`config.mk`:
```
export PLATFORM = ihp-sg13g2
export DESIGN_NAME = jtag_ir_driver_flat
export DESIGN_NICKNAME = d
export VERILOG_FILES = /design/src/rtl/jtag_ir_driver_if.sv /design/src/rtl/jtag_ir_driver.sv /design/src/flat_wrapper.sv
export SDC_FILE = /design/constraint.sdc
export NUM_CORES = 1
export LEC_CHECK = 0
export ABC_AREA = 1
export BUFFER_PORTS_ARGS = -buffer_cell sg13g2_buf_4
export CORE_MARGIN = 20
export CORE_UTILIZATION = 50
export DETAILED_ROUTE_END_ITERATION = 7
export HOLD_SLACK_MARGIN = 0.15
export PLACE_DENSITY = 0.73
export SETUP_SLACK_MARGIN = 0.15
export SKIP_CTS_REPAIR_TIMING = 1
export SLEW_MARGIN = 0
export SYNTH_ARGS = -nofsm -noshare
export SYNTH_HDL_FRONTEND = slang
export SYNTH_SLANG_ARGS = --single-unit
```
`constraint.sdc`:
```
create_clock -name TCLK -period 0.9 [get_ports TCLK]
set_input_delay 0.045 -clock TCLK [delete_from_list [all_inputs] [get_ports TCLK]]
set_output_delay 0.045 -clock TCLK [all_outputs]
set_load 0.03 [all_outputs]
```
`src/rtl/jtag_ir_driver_if.sv`:
```
// -----------------------------------------------------------------------------
// jtag_ir_driver_if
//   Bundles the request side and the TAP-facing serial side of the JTAG IR
//   driver.
//
//   Request side : start, instr, tap_reset (requests in); busy, done,
//                  captured (status out)
//   TAP side     : TMS, TDI (driver to target); TDO (target to driver)
//
//   slave  : the driver itself
//   master : whatever issues requests and hosts the target TAP
// -----------------------------------------------------------------------------
interface jtag_ir_driver_if #(
    parameter int IR_LEN = 8
);
    logic              start;
    logic [IR_LEN-1:0] instr;
    logic              tap_reset;
    logic              TDO;
    logic              TMS;
    logic              TDI;
    logic              busy;
    logic              done;
    logic [IR_LEN-1:0] captured;

    modport master (
        output start, instr, tap_reset, TDO,
        input  TMS, TDI, busy, done, captured
    );

    modport slave (
        input  start, instr, tap_reset, TDO,
        output TMS, TDI, busy, done, captured
    );
endinterface

```
`src/rtl/jtag_ir_driver.sv`:
```
// -----------------------------------------------------------------------------
// jtag_ir_driver
//   Drives a JTAG TAP to load an instruction into the target instruction
//   register, returning the previous IR contents, or walks the TAP through a
//   Test-Logic-Reset sequence.
//
//   Ports
//     TCLK     : the only clock, all state changes on its rising edge
//     TRESETN  : synchronous active-low reset
//     bus      : jtag_ir_driver_if.slave
//                start/instr   - request an IR load (taken only when idle)
//                tap_reset     - request a TAP reset (wins over start)
//                TDO           - serial data from the target
//                TMS/TDI       - registered TAP controls, TDI bit 0 first
//                busy          - a sequence is in progress
//                done          - one-cycle pulse at the end of an IR load
//                captured      - IR value shifted out during the last load
//
//   TMS and TDI are registered, so the value written on one edge is the value
//   the target samples on the following edge. state_q therefore follows the
//   target TAP state one edge behind the outputs: it names where the target
//   is after the current edge, while tms_q/tdi_q hold what it will see next.
// -----------------------------------------------------------------------------
module jtag_ir_driver #(
    parameter int IR_LEN     = 8,
    parameter int TLR_CYCLES = 5
) (
    input  logic TCLK,
    input  logic TRESETN,
    jtag_ir_driver_if.slave bus
);

    localparam int CNT_MAX  = (IR_LEN > TLR_CYCLES) ? IR_LEN : TLR_CYCLES;
    localparam int CNT_W    = $clog2(CNT_MAX + 1);
    // Index of the bit presented after the first shift edge; guarded so that
    // IR_LEN=1 still elaborates (that path is never taken in that case).
    localparam int NEXT_BIT = (IR_LEN > 1) ? 1 : 0;

    localparam logic [CNT_W-1:0] CNT_ONE  = CNT_W'(1);
    localparam logic [CNT_W-1:0] TLR_LAST = CNT_W'(TLR_CYCLES);
    localparam logic [CNT_W-1:0] IR_LAST  = CNT_W'(IR_LEN - 1);

    typedef enum logic [2:0] {
        TLR_SEQ,
        IDLE,
        SEL_DR,
        SEL_IR,
        CAPTURE,
        SHIFT,
        EXIT1,
        UPDATE
    } state_t;

    state_t            state_q;
    logic [CNT_W-1:0]  cnt_q;
    logic [IR_LEN-1:0] sr_q;
    logic [IR_LEN-1:0] cap_q;
    logic              tms_q;
    logic              tdi_q;
    logic              busy_q;
    logic              done_q;

    always_ff @(posedge TCLK) begin
        if (!TRESETN) begin
            state_q <= TLR_SEQ;
            cnt_q   <= '0;
            tms_q   <= 1'b1;
            tdi_q   <= 1'b0;
            busy_q  <= 1'b1;
            done_q  <= 1'b0;
            cap_q   <= '0;
        end else begin
            done_q <= 1'b0;
            case (state_q)
                // cnt_q counts TMS=1 edges already seen by the target; once
                // TLR_CYCLES are done, one TMS=0 edge lands it in Run-Test/Idle.
                TLR_SEQ: begin
                    tdi_q <= 1'b0;
                    if (cnt_q == TLR_LAST) begin
                        state_q <= IDLE;
                        tms_q   <= 1'b0;
                        busy_q  <= 1'b0;
                    end else begin
                        cnt_q <= cnt_q + CNT_ONE;
                        tms_q <= ((cnt_q + CNT_ONE) != TLR_LAST);
                    end
                end

                // busy_q high in IDLE means a load was accepted on the
                // previous edge and the target is about to leave Run-Test/Idle.
                IDLE: begin
                    tdi_q <= 1'b0;
                    if (busy_q) begin
                        state_q <= SEL_DR;
                        tms_q   <= 1'b1;
                    end else if (bus.tap_reset) begin
                        state_q <= TLR_SEQ;
                        cnt_q   <= '0;
                        tms_q   <= 1'b1;
                        busy_q  <= 1'b1;
                    end else if (bus.start) begin
                        sr_q   <= bus.instr;
                        tms_q  <= 1'b1;
                        busy_q <= 1'b1;
                    end else begin
                        tms_q <= 1'b0;
                    end
                end

                SEL_DR: begin
                    state_q <= SEL_IR;
                    tms_q   <= 1'b0;
                end

                SEL_IR: begin
                    state_q <= CAPTURE;
                    tms_q   <= 1'b0;
                end

                // Target enters Shift-IR on this edge; present bit 0 for the
                // first shift edge, leaving at once if the IR is one bit long.
                CAPTURE: begin
                    state_q <= SHIFT;
                    cnt_q   <= '0;
                    tdi_q   <= sr_q[0];
                    tms_q   <= (IR_LEN == 1);
                end

                // cnt_q is the index of the bit the target is taking now.
                SHIFT: begin
                    cap_q <= IR_LEN'({bus.TDO, cap_q} >> 1);
                    sr_q  <= sr_q >> 1;
                    if (cnt_q == IR_LAST) begin
                        state_q <= EXIT1;
                        tms_q   <= 1'b1;
                        tdi_q   <= 1'b0;
                    end else begin
                        cnt_q <= cnt_q + CNT_ONE;
                        tdi_q <= sr_q[NEXT_BIT];
                        tms_q <= ((cnt_q + CNT_ONE) == IR_LAST);
                    end
                end

                EXIT1: begin
                    state_q <= UPDATE;
                    tms_q   <= 1'b0;
                end

                UPDATE: begin
                    state_q <= IDLE;
                    tms_q   <= 1'b0;
                    busy_q  <= 1'b0;
                    done_q  <= 1'b1;
                end

                default: begin
                    state_q <= TLR_SEQ;
                    cnt_q   <= '0;
                    tms_q   <= 1'b1;
                    tdi_q   <= 1'b0;
                    busy_q  <= 1'b1;
                end
            endcase
        end
    end

    assign bus.TMS      = tms_q;
    assign bus.TDI      = tdi_q;
    assign bus.busy     = busy_q;
    assign bus.done     = done_q;
    assign bus.captured = cap_q;

endmodule

```
`src/flat_wrapper.sv`:
```
// flat-port wrapper written by rule: the top's interface ports become plain ports
module jtag_ir_driver_flat 
#(
    parameter int IR_LEN     = 8,
    parameter int TLR_CYCLES = 5
)
  (TCLK, TRESETN, bus_start, bus_instr, bus_tap_reset, bus_TDO, bus_TMS, bus_TDI, bus_busy, bus_done, bus_captured);
  jtag_ir_driver_if #(.IR_LEN(IR_LEN)) bus_i ();
  input  logic TCLK;
  input  logic TRESETN;
  input wire logic [$bits(bus_i.start)-1:0] bus_start;
  input wire logic [$bits(bus_i.instr)-1:0] bus_instr;
  input wire logic [$bits(bus_i.tap_reset)-1:0] bus_tap_reset;
  input wire logic [$bits(bus_i.TDO)-1:0] bus_TDO;
  output wire logic [$bits(bus_i.TMS)-1:0] bus_TMS;
  output wire logic [$bits(bus_i.TDI)-1:0] bus_TDI;
  output wire logic [$bits(bus_i.busy)-1:0] bus_busy;
  output wire logic [$bits(bus_i.done)-1:0] bus_done;
  output wire logic [$bits(bus_i.captured)-1:0] bus_captured;
  assign bus_i.start = bus_start;
  assign bus_i.instr = bus_instr;
  assign bus_i.tap_reset = bus_tap_reset;
  assign bus_i.TDO = bus_TDO;
  assign bus_TMS = bus_i.TMS;
  assign bus_TDI = bus_i.TDI;
  assign bus_busy = bus_i.busy;
  assign bus_done = bus_i.done;
  assign bus_captured = bus_i.captured;
  jtag_ir_driver #(.IR_LEN(IR_LEN), .TLR_CYCLES(TLR_CYCLES)) u_core (.TCLK(TCLK), .TRESETN(TRESETN), .bus(bus_i));
endmodule
```
==> results of run 1 <==
==> cell type report <==
cell class              instances  area [um2]  share of cell area (%)
clock buffers                   7       87.09                   2.292
clock inverters                 1       5.443                  0.1433
inverters                      21       150.6                   3.964
multi-input cells             121        1118                   29.42
flip-flops and latches         27        1330                   35.00
tie cells                      27       196.0                   5.158
repair buffers                 80       912.6                   24.02
==> path summary, 6_finish.rpt <==
check,start,endpoint,slack [ns]
worst max-delay path,u_core.state_q[1],u_core.sr_q[0],-0.08
worst min-delay path,TRESETN,u_core.cnt_q[1],0.02
worst max register to register,u_core.state_q[1],u_core.sr_q[0],-0.08
worst min register to register,u_core.sr_q[7],u_core.sr_q[7],0.30
==> state kept, by name (all words and copies together), names as in the netlist <==
register             flops
u_core.bus.busy          1
u_core.bus.done          1
u_core.bus.TMS           1
u_core.bus.captured      8
u_core.cnt_q             4
u_core.sr_q              8
u_core.state_q           3
u_core.bus.TDI           1
==> power by group <==
group / switching [mW] / internal, mW / total [mW]
clock network: 0.242 / 0.234 / 0.476
logic: 0.730 / 0.623 / 1.35
registers: 0.123 / 2.03 / 2.16
==> per-layer routing <==
layer / share of wire [%] / wire, um / vias up
Metal2: 53 / 2677 / 644
Metal1: - / - / 786
Metal5: 0 / 0 / -
Metal3: 40 / 2019 / 64
Metal4: 7.4 / 375 / 0
==> synth_stat cells, types with 3 or more instances <==
master | number | area [um2]
buf_8 | 3 | 70.76
o21ai_1 | 19 | 172.4
nand2_2 | 3 | 32.66
nor3_1 | 12 | 108.9
dfrbpq_1 | 27 | 1323
nand2_1 | 21 | 152.4
nand3_1 | 6 | 54.43
a21oi_1 | 22 | 199.6
inv_1 | 18 | 97.98
nand2b_1 | 5 | 45.36
nor2_1 | 23 | 166.9
==> worst max-delay path: cells and delay by family (launching register included) <==
family / cells / cell delay, ns
flip-flops: 1 / 0.23
buffers and inverters: 3 / 0.25
AO/OA/AOI/OAI: 2 / 0.12
AND/OR/NAND/NOR: 3 / 0.27
==> kinds of logic after synthesis <==
logic type | count (synthesis)
simple gates | 78
flops | 27
other cells | 1
compound gates | 43
buf+inv | 25
==> layout by cell type (no fill, tap or decap), drive strengths merged <==
cell	netlist	routed
and3	1	1
nor2b	3	3
a221oi	1	1
nand3b	2	2
a21oi	22	22
nand2b	5	5
and2	1	1
dlygate4sd3	0	9
nor3	12	12
nand3	6	6
nor2	24	24
a22oi	1	1
o21ai	19	19
dfrbpq	27	27
inv	21	22
buf	4	78
nand2	24	24
tiehi	1	27
==> through the flow <==
step | power [mW] | setup WS [ns] | instance area (um2) | utilization, % | instances
final | 3.984 | -0.08055 | 3799 | 78.08 | 284
after global routing | 4.201 | -0.1435 | 3799 | 78.08 | 284
after CTS | 3.764 | -0.1081 | 3426 | 70.40 | 262
after floorplan | 2.876 | 0.003076 | 2783 | - | 200
after global placement | 3.230 | -0.07498 | 3333 | 68.49 | 254
after detailed placement | 3.283 | -0.08069 | 3333 | 68.49 | 254
==> metrics, run 1 <==
status finished, violations left; failing checks setup timing; tapcell count 0; YS warnings 1; Worst Hold Class in -> reg; pwr dens 1049 nW/um2; sequential area share after synthesis 51.02%; RSZ-0062 raised after global routing yes; CP dominant cell by count buf_2; simple-gate share of the synthesized area 25.05%; antenna cells 0; Leak 96.26 nW; total vias in the final route 1494; XOR/XNOR share of the synthesized area 0%; drt pass-1 iters 4; DP Wirelength 3654 um; Worst setup SP type register; first-pass GRT wire length 7552 um; IO Pins 25; Metal3 Usage GRT 7.937%; Core Footprint 4866 um2; DRT iter0 DRCs 127; filler instances 207; main combinational cell family by area after synthesis simple AND/OR/NAND/NOR gates; Arr. time, crit path 1.06 ns; antenna violations before repair 0; complex-gate fraction of the synthesized area 15.32%; root cell of the clock tree buf_4; critical path capture point type register; number of core rows 18; R2R depth 8; distinct cell type count after synthesis 23; CTS sink cnt 27; Vias/cell 5.261; final setup margin -0.08055 ns; Hold Fails Final Rpt 0; Tightest Pin Transition 0.1667 ns; Req. time, crit path 0.98 ns; Max Transition Viols Final 0; critical path class reg -> reg; multiplexer area fraction after synthesis 0%; maximum capacitance violations 0; Synth Flop Type dfrbpq_1; layout cell share with drive strength beyond 1 23.94%; max-fanout violation count 0; vias in the first global route 1346; Metal2 Resource Use GR 14.13%; worst skew pair latency 0.19 ns; DRC 0; WL/cell 17.86 um; Die Height 112.0 um; Max VDD drop 10870 uV; fmax 1.020 GHz; Critical Path Max Stage Delay 0.23 ns; skew final 0.001258 ns; I/O Buffers 24; GPL Wtd Cong 0.4950; Period minus WS final 0.9805 ns; Area Growth Syn to Fin 46.54%; Setup violations, final 19; gr ovfl total 0; crit path max fanout 5; Clock Path Buffers 2; nets 296; post-route ant nets 0; setup TNS -0.9952 ns; DIE AREA 12550 um2; critical path's slowest cell dfrbpq_2; Starting Density 53.28%; Syn Inst Count 174; Final Hold Slack 0.02192 ns; Die X 112.0 um; flop and latch count out of synthesis 27; largest net degree at the start of global routing 9; H-tree depth 2; TritonCTS clock tree built; drt total wl 5072 um; CTS clk-pin slew, worst paths 0.05 ns; Slew headroom 93.35%; TritonCTS buffer count 5; final worst path period share 108.9%; synthesized area 2593 um2; Total GRT Usage 5.360%; Avg Inst Size Synth 14.90 um2; CP cell instances inv_8 -> nand2_2 -> nor2_2 -> buf_2 -> buf_2 -> nand2_1 -> o21ai_1 -> a21oi_1; Top Usage Layer GRT Metal2; GR Metal4 Demand/Resource 0.2342%; Hold Path Stages 3
Power figures use the tool's default switching activity.
==> run 2: changes to the inputs <==
==> constraint.sdc (replaced) <==
create_clock -name TCLK -period 0.8 [get_ports TCLK]
set_input_delay 0.04 -clock TCLK [delete_from_list [all_inputs] [get_ports TCLK]]
set_output_delay 0.04 -clock TCLK [all_outputs]
set_load 0.03 [all_outputs]
==> metrics, run 2 (synthesis gave the netlist of run 1 again) <==
antenna cells 0 (unchanged); crit path max fanout 8 (+3); status finished, violations left; gr ovfl total 0 (unchanged); Area Growth Syn to Fin 51.22%; Metal3 Usage GRT 7.995% (+0.058 points); most common cell after layout, fill and taps aside buf_1; number of core rows 18 (unchanged); filler instances 191 (-7.7%); placed cells 263 (+3.5%); critical path class reg -> reg; Final Hold Slack 0.1472 ns (+0.1253 ns); maximum capacitance violations 0 (unchanged); Max Transition Viols Final 0 (unchanged); first-pass GRT wire length 7768 um (+2.9%); Setup violations, final 26 (+7); Post-Layout Cell Count 288 (+1.4%); GR Metal4 Demand/Resource 0.3123% (+0.078 points); Worst Hold Class in -> reg; skew final 0.006666 ns (+0.005408 ns); Multi-input gate area 1168 um2 (+4.5%); pwr dens 1192 nW/um2 (+14%); CTS sink cnt 27 (unchanged); Starting Density 53.28% (unchanged); GPL Wtd Cong 0.4965 (+0.30%); final worst path period share 126.7% (+18 points); Hold Fails Final Rpt 0 (unchanged); Metal2 Resource Use GR 15.34% (+1.2 points); Die X 112.0 um (unchanged); Vias/cell 5.271 (+0.20%); Total Power 4.675 mW (+17%); Tightest Pin Transition 0.1630 ns (-0.003708 ns); largest net degree at the start of global routing 9 (unchanged); Slew headroom 93.50% (+0.15 points); tapcell count 0 (unchanged); Req. time, crit path 0.87 ns (-0.11 ns); Leak 91.61 nW (-4.8%); final cell utilization of the core 80.57% (+2.5 points); TritonCTS clock tree built; post-place instance area 3440 um2 (+3.2%); DIE AREA 12550 um2 (unchanged); Core Footprint 4866 um2 (unchanged); Sequential cell area 1330 um2 (unchanged); critical path capture point type register; layout cell share with drive strength beyond 1 28.13% (+4.2 points); Arr. time, crit path 1.09 ns (+0.03 ns); DP Wirelength 3974 um (+8.8%); post-route ant nets 0 (unchanged); Max VDD drop 8073 uV (-26%); Top Usage Layer GRT Metal2; Worst setup SP type register; Clock Path Buffers 2 (unchanged); worst skew pair latency 0.20 ns (about the same); Period minus WS final 1.013 ns (+0.03290 ns); DRT iter0 DRCs 183 (+44%); fmax 0.9867 GHz (-3.2%); total vias in the final route 1518 (+1.6%); max-fanout violation count 0 (unchanged); I/O Buffers 24 (unchanged); vias in the first global route 1325 (-1.6%); nets 300 (+1.4%); Total GRT Usage 5.652% (+0.29 points); drt pass-1 iters 4 (unchanged); root cell of the clock tree buf_4; most frequent cells in the layout 40 x buf_1, 31 x buf_4, 27 x tiehi; H-tree depth 2 (unchanged); IO Pins 25 (unchanged); RSZ-0062 raised after global routing yes; drt total wl 5616 um (+11%); CTS clk-pin slew, worst paths 0.05 ns (about the same); WL/cell 19.50 um (+9.2%); final setup margin -0.2134 ns (-0.1329 ns); Die Height 112.0 um (unchanged); failing checks setup timing; antenna violations before repair 0 (unchanged); post-route cell area 3921 um2 (+3.2%); DRC 0 (unchanged); TritonCTS buffer count 5 (unchanged)
[run 2: cell count changes in the layout (fill, tap and decap cells not counted), moves of 2 or more]
cell and change:
nor3_1 -3, nor3_2 +3, a21oi_1 -2, a21oi_2 +2, buf_4 +2, nand2_1 -2
nand2_2 +2, nor2_1 -2, nor2_2 +2
[run 2: cell type report]
type | count | share of cell area [%]
inverters | 21 | 3.563
clock inverters | 1 | 0.1388
clock buffers | 7 | 2.221
tie cells | 27 | 4.998
repair buffers | 84 | 25.36
flip-flops and latches | 27 | 33.92
multi-input cells | 121 | 29.80
[run 2: through the flow]
stage / setup slack (ns) / setup TNS [ns]
6_report: -0.2134 / -3.865
4_1_cts: -0.1859 / -3.467
3_5_place_dp: -0.1670 / -3.088
5_1_grt: -0.2765 / -5.227
2_1_floorplan: -0.09692 / -1.587
3_3_place_gp: -0.1501 / -2.221
[run 2: critical path, cell delays in order, from the launching register on]
cell,delay [ns]
dfrbpq_2,0.22
inv_8,0.03
nand2_2,0.08
nor2_2,0.15
buf_8,0.13
buf_16,0.07
nand2b_1,0.05
o21ai_1,0.06
a21oi_1,0.10
[run 2: final timing paths]
check | start | end | slack, ns | cells after the start
max | u_core.state_q[1] | u_core.sr_q[6] | -0.21 | 8
min | TRESETN | u_core.cnt_q[1] | 0.15 | 4
max reg2reg | u_core.state_q[1] | u_core.sr_q[6] | -0.21 | 8
min reg2reg | u_core.sr_q[7] | u_core.sr_q[7] | 0.30 | 2
[run 2: per-layer routing]
| layer | wire (um) | share of wire, % |
|---|---|---|
| Metal2 | 3096 | 55 |
| Metal3 | 2200 | 39 |
| Metal4 | 319 | 5.7 |
| Metal5 | 0 | 0 |
[run 2: power breakdown]
part	switching [mW]	internal (mW)
Combinational	0.910	0.758
Clock	0.298	0.263
Sequential	0.156	2.29
==> run 3: changes to the inputs <==
--- a/config.mk
+++ b/config.mk
@@ -14,6 +14,7 @@
 export PLACE_DENSITY = 0.73
 export SETUP_SLACK_MARGIN = 0.15
 export SKIP_CTS_REPAIR_TIMING = 1
+export SKIP_LAST_GASP = 1
 export SLEW_MARGIN = 0
 export SYNTH_ARGS = -nofsm -noshare
 export SYNTH_HDL_FRONTEND = slang
==> metrics, run 3 (synthesis gave the netlist of run 1 again) <==
Worst Hold Class in -> reg; H-tree depth 2 (unchanged); Slew headroom 94.01% (+0.51 points); Total Power 4.603 mW (-1.5%); Hold Fails Final Rpt 0 (unchanged); Multi-input gate area 1154 um2 (-1.2%); DRT iter0 DRCs 131 (-28%); CTS clk-pin slew, worst paths 0.05 ns (about the same); Worst setup SP type register; CTS sink cnt 27 (unchanged); Hold Path Stages 4 (unchanged); final worst path period share 125.8% (-0.92 points); GPL Wtd Cong 0.4965 (unchanged); filler instances 195 (+2.1%); number of core rows 18 (unchanged); layout cell share with drive strength beyond 1 26.39% (-1.7 points); Buf/Inv on CP 3 (unchanged); DP Wirelength 3974 um (unchanged); pwr dens 1181 nW/um2 (-0.98%); Area Growth Syn to Fin 50.39%; Total GRT Usage 5.652% (unchanged); Logic pwr share 34.9% (-0.8 points); WL/cell 18.81 um (-3.5%); largest net degree at the start of global routing 9 (unchanged); failing checks setup timing; Req. time, crit path 0.87 ns (about the same); Max VDD drop 14690 uV (+82%); Die Height 112.0 um (unchanged); Int Power 3.288 mW (-0.68%); status finished, violations left; maximum capacitance violations 0 (unchanged); tapcell count 0 (unchanged); Critical Path Max Stage Delay 0.23 ns (about the same); final setup margin -0.2061 ns (+0.007360 ns); Final Hold Slack 0.1352 ns (-0.01201 ns); gr ovfl total 0 (unchanged); most common cell after layout, fill and taps aside buf_1; drt pass-1 iters 4 (unchanged); Vias/cell 5.247 (-0.46%); critical path capture point type register; hold path endpoint u_core.cnt_q[1]; skew final 0.006090 ns (-0.0005760 ns); Worst R2R End u_core.sr_q[6]; CP cell instances inv_8 -> nand2_2 -> nor2_2 -> buf_8 -> buf_16 -> nand2b_1 -> o21ai_1 -> a21oi_1; total vias in the final route 1511 (-0.46%); r2r setup slk -0.21 ns (about the same); post-place setup slack -0.1670 ns (unchanged); part of the power in registers 53.0% (+0.7 points); drt total wl 5418 um (-3.5%); antenna cells 0 (unchanged); FF-to-FF Start u_core.state_q[1]; final cell utilization of the core 80.13% (-0.45 points); IO Pins 25 (unchanged); Period minus WS final 1.006 ns (-0.007360 ns); Starting Density 53.28% (unchanged); antenna violations before repair 0 (unchanged); DRC 0 (unchanged); Clock Path Buffers 2 (unchanged); Max Transition Viols Final 0 (unchanged); Die X 112.0 um (unchanged); Arr. time, crit path 1.08 ns (about the same); critical path class reg -> reg; R2R depth 8 (unchanged); worst hold start TRESETN; Leak 91.94 nW (+0.36%); I/O Buffers 24 (unchanged); post-route ant nets 0 (unchanged); Sw Ratio 28.57% (-0.61 points); most frequent cells in the layout 41 x buf_1, 31 x buf_4, 27 x tiehi; NetSw 1.315 mW (-3.6%); Core Footprint 4866 um2 (unchanged); Sequential cell area 1330 um2 (unchanged); TritonCTS buffer count 5 (unchanged); DIE AREA 12550 um2 (unchanged); max-fanout violation count 0 (unchanged); fmax 0.9940 GHz (+0.73%); vias in the first global route 1325 (unchanged); critical path's slowest cell dfrbpq_2; root cell of the clock tree buf_4; nets 300 (unchanged); TritonCTS clock tree built; CP top delay family simple AND/OR/NAND/NOR gates; crit path max fanout 8 (unchanged); clock power share 12.1% (about the same); RSZ-0062 raised after global routing yes; Setup violations, final 26 (unchanged); first-pass GRT wire length 7768 um (unchanged); worst skew pair latency 0.20 ns (about the same); Tightest Pin Transition 0.1502 ns (-0.01281 ns)
## run 3: cell count changes in the layout (fill, tap and decap cells not counted)
cell	previous run	this run
nor2b_2	2	1
inv_4	1	0
buf_2	6	5
nor2b_1	1	2
nor3_1	5	6
nor3_2	7	6
buf_1	40	41
nand2_2	9	8
nand2_1	15	16
inv_1	16	17
## run 3: how the worst max path moves through the flow
stage	startpoint	endpoint	slack (ns)	cells past startpoint
after floorplan	u_core.state_q[1]	u_core.cnt_q[1]	-0.1	9
after detailed placement	u_core.state_q[1]	u_core.state_q[0]	-0.17	8
after global routing	u_core.state_q[1]	u_core.sr_q[6]	-0.29	7
final	u_core.state_q[1]	u_core.sr_q[6]	-0.21	8
after CTS	u_core.state_q[1]	u_core.state_q[0]	-0.19	8
after global placement	u_core.state_q[1]	u_core.cnt_q[0]	-0.15	4
## run 3: layer usage
metal   wire length, um  track usage [%]
Metal5                0                0
Metal4              312           0.3123
Metal2             3009            15.34
Metal3             2096            7.995
## run 3: worst reg2reg max path: cells and delay by family (launching register included)
kind | cells | stage delay (ns)
DFF | 1 | 0.23
AOI/OAI and AO/OA | 2 | 0.16
and+or+nand+nor | 3 | 0.27
buffers and inverters | 3 | 0.23
## run 3: final cells by class
type | instances | share of cell area, %
Sequential cell | 27 | 34.11
Multi-Input combinational cell | 121 | 29.60
Timing Repair Buffer | 84 | 25.45
Tie cell | 27 | 5.026
Inverter | 21 | 3.443
Clock buffer | 7 | 2.234
Clock inverter | 1 | 0.1396
## run 3: power by group through the flow
stage / Clock (mW) / Sequential [mW] / Combinational (mW)
floorplan: 0 / 2.45 / 0.785
global placement: 0 / 2.43 / 1.24
detailed placement: 0 / 2.44 / 1.30
CTS: 0.574 / 2.42 / 1.31
global route: 0.618 / 2.46 / 1.76
finish: 0.557 / 2.44 / 1.61
## run 3: through the flow
| stage | setup TNS (ns) | cell area (um2) | std cells |
|---|---|---|---|
| after floorplan | -1.587 | 2783 | 200 |
| after global placement | -2.221 | 3440 | 263 |
| after global routing | -5.028 | 3899 | 288 |
| final | -3.641 | 3899 | 288 |
| after CTS | -3.467 | 3533 | 271 |
| after detailed placement | -3.088 | 3440 | 263 |
